`src/rtl/visitor_pkg.sv`:
```
// rtl/visitor_pkg.sv - shared state and sensor-code definitions for the visitor counter
package visitor_pkg;

    typedef enum logic [2:0] {
        IDLE     = 3'd0,
        EN1      = 3'd1,
        EN2      = 3'd2,
        EN3      = 3'd3,
        EX1      = 3'd4,
        EX2      = 3'd5,
        EX3      = 3'd6,
        WAIT_CLR = 3'd7
    } state_t;

    // Sensor code is {a, b}
    localparam logic [1:0] S_NONE = 2'b00;
    localparam logic [1:0] S_A    = 2'b10;
    localparam logic [1:0] S_B    = 2'b01;
    localparam logic [1:0] S_AB   = 2'b11;

endpackage

```
`src/rtl/half_subtractor.sv`:
```
// rtl/half_subtractor.sv - one-bit half subtractor cell, d = a - b with borrow out
module half_subtractor (
    input  logic a,
    input  logic b,
    output logic d,
    output logic bout
);

    assign d    = a ^ b;
    assign bout = ~a & b;

endmodule

```
`src/rtl/vc_sensor_filter.sv`:
```
// rtl/vc_sensor_filter.sv - two-flop synchroniser plus debounce for one beam sensor
module vc_sensor_filter #(
    parameter int DEBOUNCE_CYC = 4
) (
    input  logic clk,
    input  logic rst,
    input  logic din,
    output logic dout
);

    localparam int CW = (DEBOUNCE_CYC < 2) ? 1 : $clog2(DEBOUNCE_CYC);

    logic          sync1;
    logic          sync2;
    logic [CW-1:0] cnt;

    // cnt tracks how many consecutive synchronised samples disagree with dout
    always_ff @(posedge clk) begin
        if (rst) begin
            sync1 <= 1'b0;
            sync2 <= 1'b0;
            cnt   <= '0;
            dout  <= 1'b0;
        end else begin
            sync1 <= din;
            sync2 <= sync1;
            if (sync2 != dout) begin
                if (cnt == CW'(DEBOUNCE_CYC - 1)) begin
                    dout <= sync2;
                    cnt  <= '0;
                end else begin
                    cnt <= cnt + 1'b1;
                end
            end else begin
                cnt <= '0;
            end
        end
    end

endmodule

```
`src/rtl/visitor_count_ctrl.sv`:
```
// rtl/visitor_count_ctrl.sv - direction FSM, passage timeout and occupancy register
module visitor_count_ctrl
    import visitor_pkg::*;
#(
    parameter int WIDTH        = 8,
    parameter int MAX_COUNT    = 99,
    parameter int DEBOUNCE_CYC = 4,
    parameter int TIMEOUT_CYC  = 1000
) (
    input  logic             clk,
    input  logic             rst,
    input  logic             sensor_a,
    input  logic             sensor_b,
    output logic [WIDTH-1:0] count,
    output logic             full,
    output logic             empty,
    output logic             entry_p,
    output logic             exit_p,
    output logic             reject_p,
    output logic             abort_p
);

    localparam int TW = $clog2(TIMEOUT_CYC + 1);

    logic       a_db;
    logic       b_db;
    logic [1:0] code;

    state_t     state;
    state_t     state_nx;
    logic       req_entry_nx, req_exit_nx, req_abort_nx;
    logic       req_entry_q, req_exit_q, req_abort_q;
    logic [TW-1:0] tmr;
    logic       tmo;

    logic [WIDTH-1:0] dec;
    logic [WIDTH-1:0] borrow;
    logic             dec_ok;

    vc_sensor_filter #(.DEBOUNCE_CYC(DEBOUNCE_CYC)) u_filt_a (
        .clk (clk),
        .rst (rst),
        .din (sensor_a),
        .dout(a_db)
    );

    vc_sensor_filter #(.DEBOUNCE_CYC(DEBOUNCE_CYC)) u_filt_b (
        .clk (clk),
        .rst (rst),
        .din (sensor_b),
        .dout(b_db)
    );

    assign code = {a_db, b_db};
    assign tmo  = (tmr == TW'(TIMEOUT_CYC - 1));

    always_comb begin
        state_nx     = state;
        req_entry_nx = 1'b0;
        req_exit_nx  = 1'b0;
        req_abort_nx = 1'b0;
        case (state)
            IDLE: case (code)
                S_A:     state_nx = EN1;
                S_B:     state_nx = EX1;
                S_AB:    begin state_nx = WAIT_CLR; req_abort_nx = 1'b1; end
                default: ;
            endcase
            EN1: case (code)
                S_AB:    state_nx = EN2;
                S_NONE:  begin state_nx = IDLE;     req_abort_nx = 1'b1; end
                S_B:     begin state_nx = WAIT_CLR; req_abort_nx = 1'b1; end
                default: ;
            endcase
            EN2: case (code)
                S_B:     state_nx = EN3;
                S_A:     state_nx = EN1;
                S_NONE:  begin state_nx = IDLE; req_abort_nx = 1'b1; end
                default: ;
            endcase
            EN3: case (code)
                S_NONE:  begin state_nx = IDLE;     req_entry_nx = 1'b1; end
                S_AB:    state_nx = EN2;
                S_A:     begin state_nx = WAIT_CLR; req_abort_nx = 1'b1; end
                default: ;
            endcase
            EX1: case (code)
                S_AB:    state_nx = EX2;
                S_NONE:  begin state_nx = IDLE;     req_abort_nx = 1'b1; end
                S_A:     begin state_nx = WAIT_CLR; req_abort_nx = 1'b1; end
                default: ;
            endcase
            EX2: case (code)
                S_A:     state_nx = EX3;
                S_B:     state_nx = EX1;
                S_NONE:  begin state_nx = IDLE; req_abort_nx = 1'b1; end
                default: ;
            endcase
            EX3: case (code)
                S_NONE:  begin state_nx = IDLE;     req_exit_nx = 1'b1; end
                S_AB:    state_nx = EX2;
                S_B:     begin state_nx = WAIT_CLR; req_abort_nx = 1'b1; end
                default: ;
            endcase
            WAIT_CLR: if (code == S_NONE) state_nx = IDLE;
            default:  state_nx = IDLE;
        endcase
        // A sensor-driven move wins over a timeout landing in the same cycle
        if (state_nx == state && state != IDLE && state != WAIT_CLR && tmo) begin
            state_nx     = WAIT_CLR;
            req_abort_nx = 1'b1;
        end
    end

    always_ff @(posedge clk) begin
        if (rst) begin
            state       <= IDLE;
            tmr         <= '0;
            req_entry_q <= 1'b0;
            req_exit_q  <= 1'b0;
            req_abort_q <= 1'b0;
        end else begin
            state       <= state_nx;
            req_entry_q <= req_entry_nx;
            req_exit_q  <= req_exit_nx;
            req_abort_q <= req_abort_nx;
            if (state_nx != state || state == IDLE || state == WAIT_CLR) begin
                tmr <= '0;
            end else begin
                tmr <= tmr + 1'b1;
            end
        end
    end

    // Borrow out of the top cell means count was zero, so the decrement is refused
    for (genvar gi = 0; gi < WIDTH; gi++) begin : g_dec
        if (gi == 0) begin : g_lsb
            half_subtractor u_hs (.a(count[0]), .b(1'b1), .d(dec[0]), .bout(borrow[0]));
        end else begin : g_bit
            half_subtractor u_hs (.a(count[gi]), .b(borrow[gi-1]), .d(dec[gi]), .bout(borrow[gi]));
        end
    end

    assign dec_ok = ~borrow[WIDTH-1];

    // Pulses all come one cycle after the FSM transition that requested them
    always_ff @(posedge clk) begin
        if (rst) begin
            count    <= '0;
            entry_p  <= 1'b0;
            exit_p   <= 1'b0;
            reject_p <= 1'b0;
            abort_p  <= 1'b0;
        end else begin
            entry_p  <= 1'b0;
            exit_p   <= 1'b0;
            reject_p <= 1'b0;
            abort_p  <= req_abort_q;
            if (req_entry_q) begin
                if (count < WIDTH'(MAX_COUNT)) begin
                    count   <= count + WIDTH'(1);
                    entry_p <= 1'b1;
                end else begin
                    reject_p <= 1'b1;
                end
            end else if (req_exit_q) begin
                if (dec_ok) begin
                    count  <= dec;
                    exit_p <= 1'b1;
                end else begin
                    reject_p <= 1'b1;
                end
            end
        end
    end

    assign full  = (count == WIDTH'(MAX_COUNT));
    assign empty = (count == '0);

endmodule
```
`config.mk`:
```
export PLATFORM = asap7
export DESIGN_NAME = visitor_count_ctrl
export DESIGN_NICKNAME = d
export VERILOG_FILES = /design/src/rtl/visitor_pkg.sv /design/src/rtl/half_subtractor.sv /design/src/rtl/vc_sensor_filter.sv /design/src/rtl/visitor_count_ctrl.sv
export SDC_FILE = /design/constraint.sdc
export NUM_CORES = 1
export LEC_CHECK = 0
export ABC_AREA = 0
export BUFFER_PORTS_ARGS = -buffer_cell BUFx2_ASAP7_75t_R
export CAP_MARGIN = 20
export CORE_MARGIN = 2.5
export CORE_UTILIZATION = 47
export CORNER = TC
export DETAILED_ROUTE_END_ITERATION = 8
export GPL_TIMING_DRIVEN = 0
export PLACE_DENSITY = 0.65
export REMOVE_ABC_BUFFERS = 1
export SLEW_MARGIN = 20
export SYNTH_ARGS = -nofsm -noshare
export SYNTH_HDL_FRONTEND = slang
export SYNTH_SLANG_ARGS = --single-unit
export TNS_END_PERCENT = 50
```
`constraint.sdc`:
```
# times in ps, capacitances in fF
create_clock -name clk -period 935 [get_ports clk]
set_input_delay 93.5 -clock clk [delete_from_list [all_inputs] [get_ports clk]]
set_output_delay 93.5 -clock clk [all_outputs]
set_load 2 [all_outputs]
```
# Word level (Yosys, flattened, before mapping)
# Index checks and enable logic that the tools add are counted.
[totals] regBits=38 latchBits=0 ramBits=0 romBits=0 inputBits=4 out_inout_bits=14 wordCells=123 memories=0
[op_classes] n_addsub=4 mul=0 div=0 order_cmp=1 eq_ne=21 shift=0 mux=28 bitwise_logic=28 n_reduce_logical=23
[op_table] operator="$pmux W3 S3" n=7
[op_table] operator="$mux W8" n=4
[op_table] operator="$pmux W3 S8" n=1
[op_table] operator="$not A1 Y1" n=14
[op_table] operator="$reduce_or A2 Y1" n=7
[op_table] operator="$mux W1" n=13
[op_table] operator="$eq A3 B3 Y1 const B" n=4
[op_table] operator="$add A10 B1 Y10 const B" n=1
[op_table] operator="$eq A10 B10 Y1 const B" n=1
[op_table] operator="$reduce_or A3 Y1" n=3
[op_table] operator="$add A8 B1 Y8 const B" n=1
[op_table] operator="$eq A2 B2 Y1 const B" n=4
[op_table] operator="$eq A8 B7 Y1 const B" n=1
[op_table] operator="$logic_not A8 Y1" n=1
[op_table] operator="$lt A8 B7 Y1 const B" n=1
[op_table] operator="$and A1 B1 Y1" n=7
[op_table] operator="$xor A1 B1 Y1" n=7
[op_table] operator="$eq A3 B2 Y1 const B" n=2
[op_table] operator="$mux W3" n=2
[op_table] operator="$pmux W1 S6" n=1
[op_table] operator="$add A2 B1 Y2 const B" n=2
[op_table] operator="$reduce_and A2 Y1" n=2
[op_table] operator="$eq A3 B1 Y1 const B" n=1
[op_table] operator="$eq A3 B3 Y1" n=1
[op_table] operator="13 further kinds" n=17

# Depth between registers and ports, before layout
# Gate-level depths: netlist of run 1.
[depth] ltp_word=12 mapped_depth=9 ltp_nobuf=7

# By module
# From an unflattened synthesis of run 1, not the netlist that was laid out.
[hier_totals] cells_unflattened=280 hier_area_um2=34.934
[modules_own_cells] module="visitor_count_ctrl" instances=1 cells_each=224 area_each_um2=27.206 seq_area_each_um2=8.165
[modules_own_cells] module="vc_sensor_filter" instances=2 cells_each=16 area_each_um2=2.639 seq_area_each_um2=1.458
[modules_own_cells] module="half_subtractor" instances=8 cells_each=3 area_each_um2=0.306 seq_area_each_um2=0.000

# Least setup slack after synthesis of run 1
# Ideal clock, no wire load.
[synth_path] path_type="reg2reg" from="register tmr[0]" to="register tmr[7]" setup_ps=6.8 t_arrival_ps=321.7 required_ps=928.2 path_slack_ps=606.6 stages_incl_launch_ff=8 path_buffers=0 synth_period_minus_slack_ps=328.4 cell_sequence="DFFHQNx1 -> OR3x2 -> OR5x1 -> AO21x2 -> OR5x1 -> AO31x2 -> AND5x2 -> OA211x2"
[synth_between] elab_chain_len=7 elab_cells_between_ends=8 classes_between="1 x add/sub; 2 x eq/ne; 1 x mux; 4 x reduce/logical"
[synth_lines] item="start: declaration" line="visitor_count_ctrl.sv:33" text="logic [TW-1:0] tmr;"
[synth_lines] item="start signal: assignment" line="visitor_count_ctrl.sv:130" text="tmr <= tmr + 1'b1;"
[synth_lines] item="$eq A10 B10 Y1" line="visitor_count_ctrl.sv:55" text="assign tmo = (tmr == TW'(TIMEOUT_CYC - 1));"
[synth_lines] item="$logic_and A1 B1 Y1" line="visitor_count_ctrl.sv:109" text="if (state_nx == state && state != IDLE && state != WAIT_CLR && tmo) begin"
[synth_lines] item="$mux W3" line="visitor_count_ctrl.sv:109"
[synth_lines] item="$ne A3 B3 Y1" line="visitor_count_ctrl.sv:127" text="if (state_nx != state || state == IDLE || state == WAIT_CLR) begin"
[synth_lines] item="$logic_or A1 B1 Y1 (2 in series)" line="visitor_count_ctrl.sv:127"
[synth_lines] item="$reduce_or A2 Y1 (no line)"
# Several ways; a longest one is shown, not always the timed one.
# A chain may end at the register's enable or synchronous reset.

# Final worst setup path of run 1
[layout_path] from="register u_filt_b.dout" to="register tmr[7]"
[layout_between] elab_chain_len=12 elab_cells_between_ends=22 classes_between="5 x eq/ne; 10 x mux; 7 x reduce/logical"
[layout_lines] item="start: declaration" line="vc_sensor_filter.sv:8" text="output logic dout"
[layout_lines] item="start signal: assignment" line="vc_sensor_filter.sv:29" text="dout <= sync2;"
[layout_lines] item="$eq A2 B1 Y1, or another cell as far along"
[layout_lines] item="$pmux W3 S3, or another cell as far along" line="visitor_count_ctrl.sv:99" text="EX3: case (code)"
[layout_lines] item="$pmux W3 S8 *" line="visitor_count_ctrl.sv:62" text="case (state)"
[layout_lines] item="$eq A3 B3 Y1" line="visitor_count_ctrl.sv:109"
[layout_lines] item="$logic_and A1 B1 Y1 (3 in series)" line="visitor_count_ctrl.sv:109"
[layout_lines] item="$mux W3 *" line="visitor_count_ctrl.sv:109"
[layout_lines] item="$ne A3 B3 Y1 *" line="visitor_count_ctrl.sv:127"
[layout_lines] item="$logic_or A1 B1 Y1 * (2 in series)" line="visitor_count_ctrl.sv:127"
[layout_lines] item="$reduce_or A2 Y1 (no line) *"
# Every way passes the cells marked *; elsewhere a longest branch is shown, timed or not.

==> results of run 1 <==
==> flip-flops by register name (all words and copies together) (netlist names) <==
register        cells
req_abort_q         1
entry_p             1
u_filt_b.cnt        2
state               3
req_exit_q          1
abort_p             1
req_entry_q         1
tmr                10
u_filt_a.sync2      1
u_filt_a.dout       1
u_filt_a.cnt        2
count               8
u_filt_b.sync2      1
exit_p              1
u_filt_a.sync1      1
reject_p            1
u_filt_b.dout       1
u_filt_b.sync1      1
==> worst min-delay path by stage <==
stage	from	endpoint	cells past startpoint
5_1_grt	u_filt_b.sync1	u_filt_b.sync2	1
3_3_place_gp	req_abort_q	abort_p	1
6_report	u_filt_b.sync1	u_filt_b.sync2	1
4_1_cts	u_filt_b.sync1	u_filt_b.sync2	1
3_5_place_dp	req_abort_q	abort_p	1
2_1_floorplan	req_abort_q	abort_p	1
==> where the power goes <==
| group | total (mW) | internal [mW] | switching, mW |
|---|---|---|---|
| clock network | 0.0389 | 0.0224 | 0.0165 |
| logic | 0.00157 | 0.000672 | 0.000877 |
| registers | 0.0481 | 0.0479 | 0.000228 |
==> placed cells by master, fill, tap and decap left out, drive strengths merged, types with 2 or more instances in the layout <==
cell type,n
DFFHQN,38
INV,27
BUF,25
AND3,20
AND2,17
NOR2,16
OA21,13
OR3,13
XOR2,10
AO21,10
NAND2,9
XNOR2,8
OA211,7
OAI21,6
OR5,5
OR4,4
AOI21,3
AO22,3
AO221,3
AOI22,2
AND5,2
==> kinds of logic (layout without fill, tap and decap cells) <==
family,after synthesis,in the layout,synth area share [%]
AND/OR/NAND/NOR,89,89,26.9
XOR/XNOR,18,18,9.30
AO/OA/AOI/OAI,52,52,19.4
buffers and inverters,47,52,8.74
flip-flops,38,38,35.7
==> layer usage <==
metal / vias up / global-route usage (%) / part of all wire [%]
M3: 59 / 6.30 / 47
M7: - / 0 / 0
M5: 0 / 0.619 / 0.83
M1: 833 / - / -
M4: 10 / 1.53 / 6.4
M2: 1052 / 7.99 / 45
M6: 0 / 0 / 0
==> worst reg2reg max path, delay by kind of cell (launching register included) <==
| kind | cells | stage delay [ps] |
|---|---|---|
| AND/OR/NAND/NOR | 2 | 89 |
| AO/OA/AOI/OAI | 4 | 153 |
| buffers and inverters | 1 | 46 |
| flip-flops | 1 | 120 |
==> metrics by stage <==
| stage | util (%) | cell area, µm² | hold WS [ps] | setup WS, ps | std cells |
|---|---|---|---|---|---|
| 4_1_cts | 53.3 | 33.6 | 42.2 | 530 | 307 |
| 6_report | 53.3 | 33.6 | 43.4 | 528 | 307 |
| 3_5_place_dp | 51.6 | 32.5 | 49.5 | 536 | 299 |
| 5_1_grt | 53.3 | 33.6 | 44.9 | 517 | 307 |
| 2_1_floorplan | - | 29.6 | 47.7 | 570 | 224 |
| 3_3_place_gp | 51.6 | 32.5 | 49.4 | 534 | 299 |
==> final cells by class <==
class                      instances  area (µm²)
tap                               58        1.69
sequential                        38        11.1
inverter                          27        1.22
clock buffer                       8        1.12
fill                             340        29.4
timing repair buffer              17        1.24
multi-input combinational        159        17.2
==> results.toml, run 1 <==
[worst_setup_path]
timing.critical_path.fanout_max = 19
worstSetupPathType = "flop to flop"
worst_path_max_delay_cell = "DFFHQNx1"
setup.worst_path.start = "u_filt_b.dout"
cp-endpoint = "tmr[7]"
cp.buffers_inverters = 1
crit_path_end_kind = "flop"
timing.reg2reg.setup_slack_ps = 528
reg2reg_from = "u_filt_b.dout"
cpMostUsedCell = "OA211x2"
crit_arrival_ps = 461
reg2reg_to = "tmr[7]"
crit_cells = 7
cpLargestDelayFamily = "compound AO/OA/AOI/OAI gates"
timing.critical_path.from_type = "flop"
worst_r2r_path_depth = 7
required_ps = 989
crit_path_max_cell_delay_ps = 120
crit_path_cell_trace = "INVx2 > OA211x2 > OA21x2 > OR4x1 > AO21x1 > AND5x2 > OA211x2"

[logic_synthesis]
sequential_area_share_after_synthesis_pct = 35.7
synth-seq-cells = 38
synth_most_common_cell = "DFFHQNx1"
netlist.top_cell.by_area = "DFFHQNx1"
postSynth.topFlopCell = "DFFHQNx1"
syn-instance-count = 244
synthesis.area_per_instance_um2 = 0.127
netlist_area_um2 = 31.0
ys_async_sr_fraction_pct = 0
synth_top_cell_area_share_pct = 35.7
yosys-top-cells-area = "DFFHQNx1 (36%), AND3x1 (5.6%), XOR2x2 (5.2%), AND2x2 (4.8%), NOR2x1 (4.5%)"
synthTopCellsByCount = "DFFHQNx1 (38), INVx1 (24), AND3x1 (20)"
ys.warnings.count = 1
synth_cell_types = 34

[cts]
cts_inserted_buffers = 5
cts.path.max_buffers = 2
numClockSinks = 38
post_cts_resized = 0
clk_latency_ps = 54
clock-root-buffer = "BUFx2"
htree_levels = 2
hold_buffers = 0
cts_tree = "built"
cts_post_setup_buffers_inserted = 0
clkSlewWorstSetupHoldPaths_ps = 37

[run_status]
outcome = "finished, final reports clean"

[final_layout]
synthToLayoutAreaGrowth_pct = 8.27
final_nets = 252
fraction_of_final_layout_cells_with_drive_strength_greater_than_1_pct = 36.1
inserted_diodes = 0

[timing]
finalCritPeriodShare_pct = 43.5
finalMaxSlewViolations = 0
relSlewSlack_pct = 53.8
final_critical_period_ps = 407
finalSetupViolCount = 0
rsz0062_at_grt = "no"
timing.final.hold_violations = 0
timing_worst_slew_pin_value_ps = 148
clock_skew_ps = 5.34
totalNegativeSetupSlack_ps = 0
max_clock_freq_ghz = 2.46

[routing]
drtAntennaViolNets = 0
detail_route.wirelength_um = 482
drtIter0Drc = 52
num_vias = 1954
wl_m4_um = 31
m3WireLength_um = 226
detailed_routing_wirelength_on_m2_um = 219
remaining_drc_errors = 0
detail_route.wl_per_cell_um = 1.57
firstDrtPassIters = 4
drt-vias-per-instance = 6.36

[global_routing]
groute.usage.overall_pct = 3.40
wire_length_of_the_first_global_routing_pass_um = 807
remaining_global_route_overflow = 0
number_of_global_route_vias_before_repair = 1802
grt_start_max_net_pins = 20

[pwr]
power.density_nw_per_um2 = 2640
power_uw = 88.6
power.leakage_nw = 33.5
worst_ir_drop_vdd_uv = 1130

[worst_hold_path]
worst_hold_path_type = "flop to flop"

[floorplanning]
placement_rows = 29
chipWidth_um = 13.1
core_area_um2 = 63.0
height_of_the_chip_um = 13.1
initial_utilization_pct = 49.3
die_area_um2 = 172
num_io_pins = 18

[placement]
port-buffer-count = 17
place_hpwl_um = 349
routabilityCongestion = 0.508

[job]
cap_viol_max_count = 0
(Power assumes the default switching activity.)
==> inputs of run 2 (changes only) <==
PLACE_DENSITY = 0.67   (was 0.65)
clock period = 338 ps   (was 935 ps; I/O delays follow)
==> run 2 against run 1 <==
Effect of this change: sequential power grew to 2.8 times the previous value; setup slack worse by 530 ps; count of clock-buffer cells in the layout is 2 lower; worst hold slack worse by 36 ps; combinational power grew to 3.0 times the previous value; first-iteration DRC count is 48% higher; sequential share of layout area is 0.80 points lower; total power is 130% higher; flip-flop and latch count stayed put; non-clock buffer count is 15 higher; fmax is 21% higher.
==> results.toml, run 2 (same netlist as run 1, synthesis figures left out) <==
[run_status]
outcome = "finished, final reports clean"

[global_routing]
grt_start_max_net_pins = 19
number_of_global_route_vias_before_repair = 1844
groute.usage.overall_pct = 3.54
wire_length_of_the_first_global_routing_pass_um = 847
remaining_global_route_overflow = 0

[timing]
timing.final.hold_violations = 0
max_clock_freq_ghz = 2.98
totalNegativeSetupSlack_ps = 0
finalSetupViolCount = 0
relSlewSlack_pct = 63.4
rsz0062_at_grt = "yes"
hold_ws_ps = 7.59
clock_skew_ps = 4.58
final_critical_period_ps = 336
finalMaxSlewViolations = 0
finalCritPeriodShare_pct = 99.3
timing_worst_slew_pin_value_ps = 117

[floorplanning]
die_area_um2 = 172
height_of_the_chip_um = 13.1
num_io_pins = 18
initial_utilization_pct = 49.3
chipWidth_um = 13.1
placement_rows = 29
core_area_um2 = 63.0

[worst_setup_path]
worstSetupPathType = "flop to flop"
timing.critical_path.from_type = "flop"
timing.critical_path.fanout_max = 5
required_ps = 389
crit_arrival_ps = 387
crit_path_end_kind = "flop"

[cts]
cts_inserted_buffers = 5
numClockSinks = 38
htree_levels = 2
clk_latency_ps = 53
cts.path.max_buffers = 2
clkSlewWorstSetupHoldPaths_ps = 37
cts_tree = "built"
clock-root-buffer = "BUFx2"

[final_layout]
fraction_of_final_layout_cells_with_drive_strength_greater_than_1_pct = 41.9
seq_area_um2 = 11.2
max_flop_register = "tmr"
most_common_cell_after_layout_fill_and_taps_aside = "DFFHQNx1"
inserted_diodes = 0
synthToLayoutAreaGrowth_pct = 11.8
multi_input_comb_area_um2 = 17.4
num-fill-cells = 351
top_regs = "tmr x10, count x8, state x3"
layout_common_cells = "DFFHQNx1 (32), INVx1 (24), BUFx2 (24), AND3x1 (20), AND2x2 (17)"
final_nets = 268
largest_register_ffs = 10

[job]
cap_viol_max_count = 0

[pwr]
power.leakage_nw = 36.4
power_uw = 206
worst_ir_drop_vdd_uv = 1870
power.density_nw_per_um2 = 5940

[routing]
remaining_drc_errors = 0
wl_m4_um = 40
m3WireLength_um = 232
detail_route.wl_per_cell_um = 1.58
drtAntennaViolNets = 0
num_vias = 2059
detail_route.wirelength_um = 509
detailed_routing_wirelength_on_m2_um = 229
drt-vias-per-instance = 6.37
drtIter0Drc = 77
firstDrtPassIters = 2

[placement]
routabilityCongestion = 0.506
place_hpwl_um = 335
port-buffer-count = 17

[worst_hold_path]
worst_hold_path_type = "input port to flop"
[run 2: power by group]
part	internal [mW]	switching, mW
logic	0.00217	0.00250
clock network	0.0229	0.0453
registers	0.133	0.000628
total	0.158	0.0484
[run 2: critical path, cell delays in order (launching register included)]
cell	delay [ps]
DFFHQNx1	71
OR3x2	44
OR5x1	56
OR4x1	55
AO21x1	34
AND5x2	36
OA211x2	37
[run 2: cell type report]
type                    instances  share of cell area (%)
well taps                      58                    4.87
clock buffers                   6                    1.39
clock inverters                 2                   0.420
inverters                      27                    3.53
flip-flops and latches         38                    32.2
repair buffers                 32                    7.60
multi-input cells             160                    50.0
[run 2: path summary, 6_finish.rpt]
kind	startpoint	slack (ps)	to	cells after the start
worst min-delay path	rst	8	u_filt_b.sync2	2
worst max register to register	tmr[0]	2	tmr[7]	6
worst max-delay path	tmr[0]	2	tmr[7]	6
worst min register to register	u_filt_b.sync1	48	u_filt_b.sync2	1
[run 2: layer usage]
layer  vias to the layer above  GRT usage [%]  share of wire (%)
M3                          97           6.53                 46
M2                        1084           8.56                 45
M1                         869              -                  -
M7                           -              0                  0
M6                           0              0                  0
M5                           0          0.619               0.98
M4                           9           1.40                7.9
[run 2: metrics by stage]
| step | area, µm² | worst slack [ps] | cells | util, % |
|---|---|---|---|---|
| 2_1_floorplan | 29.6 | -27.0 | 224 | - |
| 3_3_place_gp | 32.5 | -61.8 | 299 | 51.6 |
| 3_5_place_dp | 32.5 | -61.1 | 299 | 51.6 |
| 4_1_cts | 34.4 | 1.49 | 320 | 54.6 |
| 5_1_grt | 34.7 | -3.09 | 323 | 55.1 |
| 6_report | 34.7 | 2.23 | 323 | 55.1 |
[run 2: repair_timing]
item | CTS | global route
pin swaps | 1 | 0
endpoints found under the setup margin | 13 | 10
hold buffers | 2 | 0
setup buffers | 10 | 3
gates resized for setup | 4 | 2
endpoints found under the hold margin | 2 | 0
cloned | 1 | 0
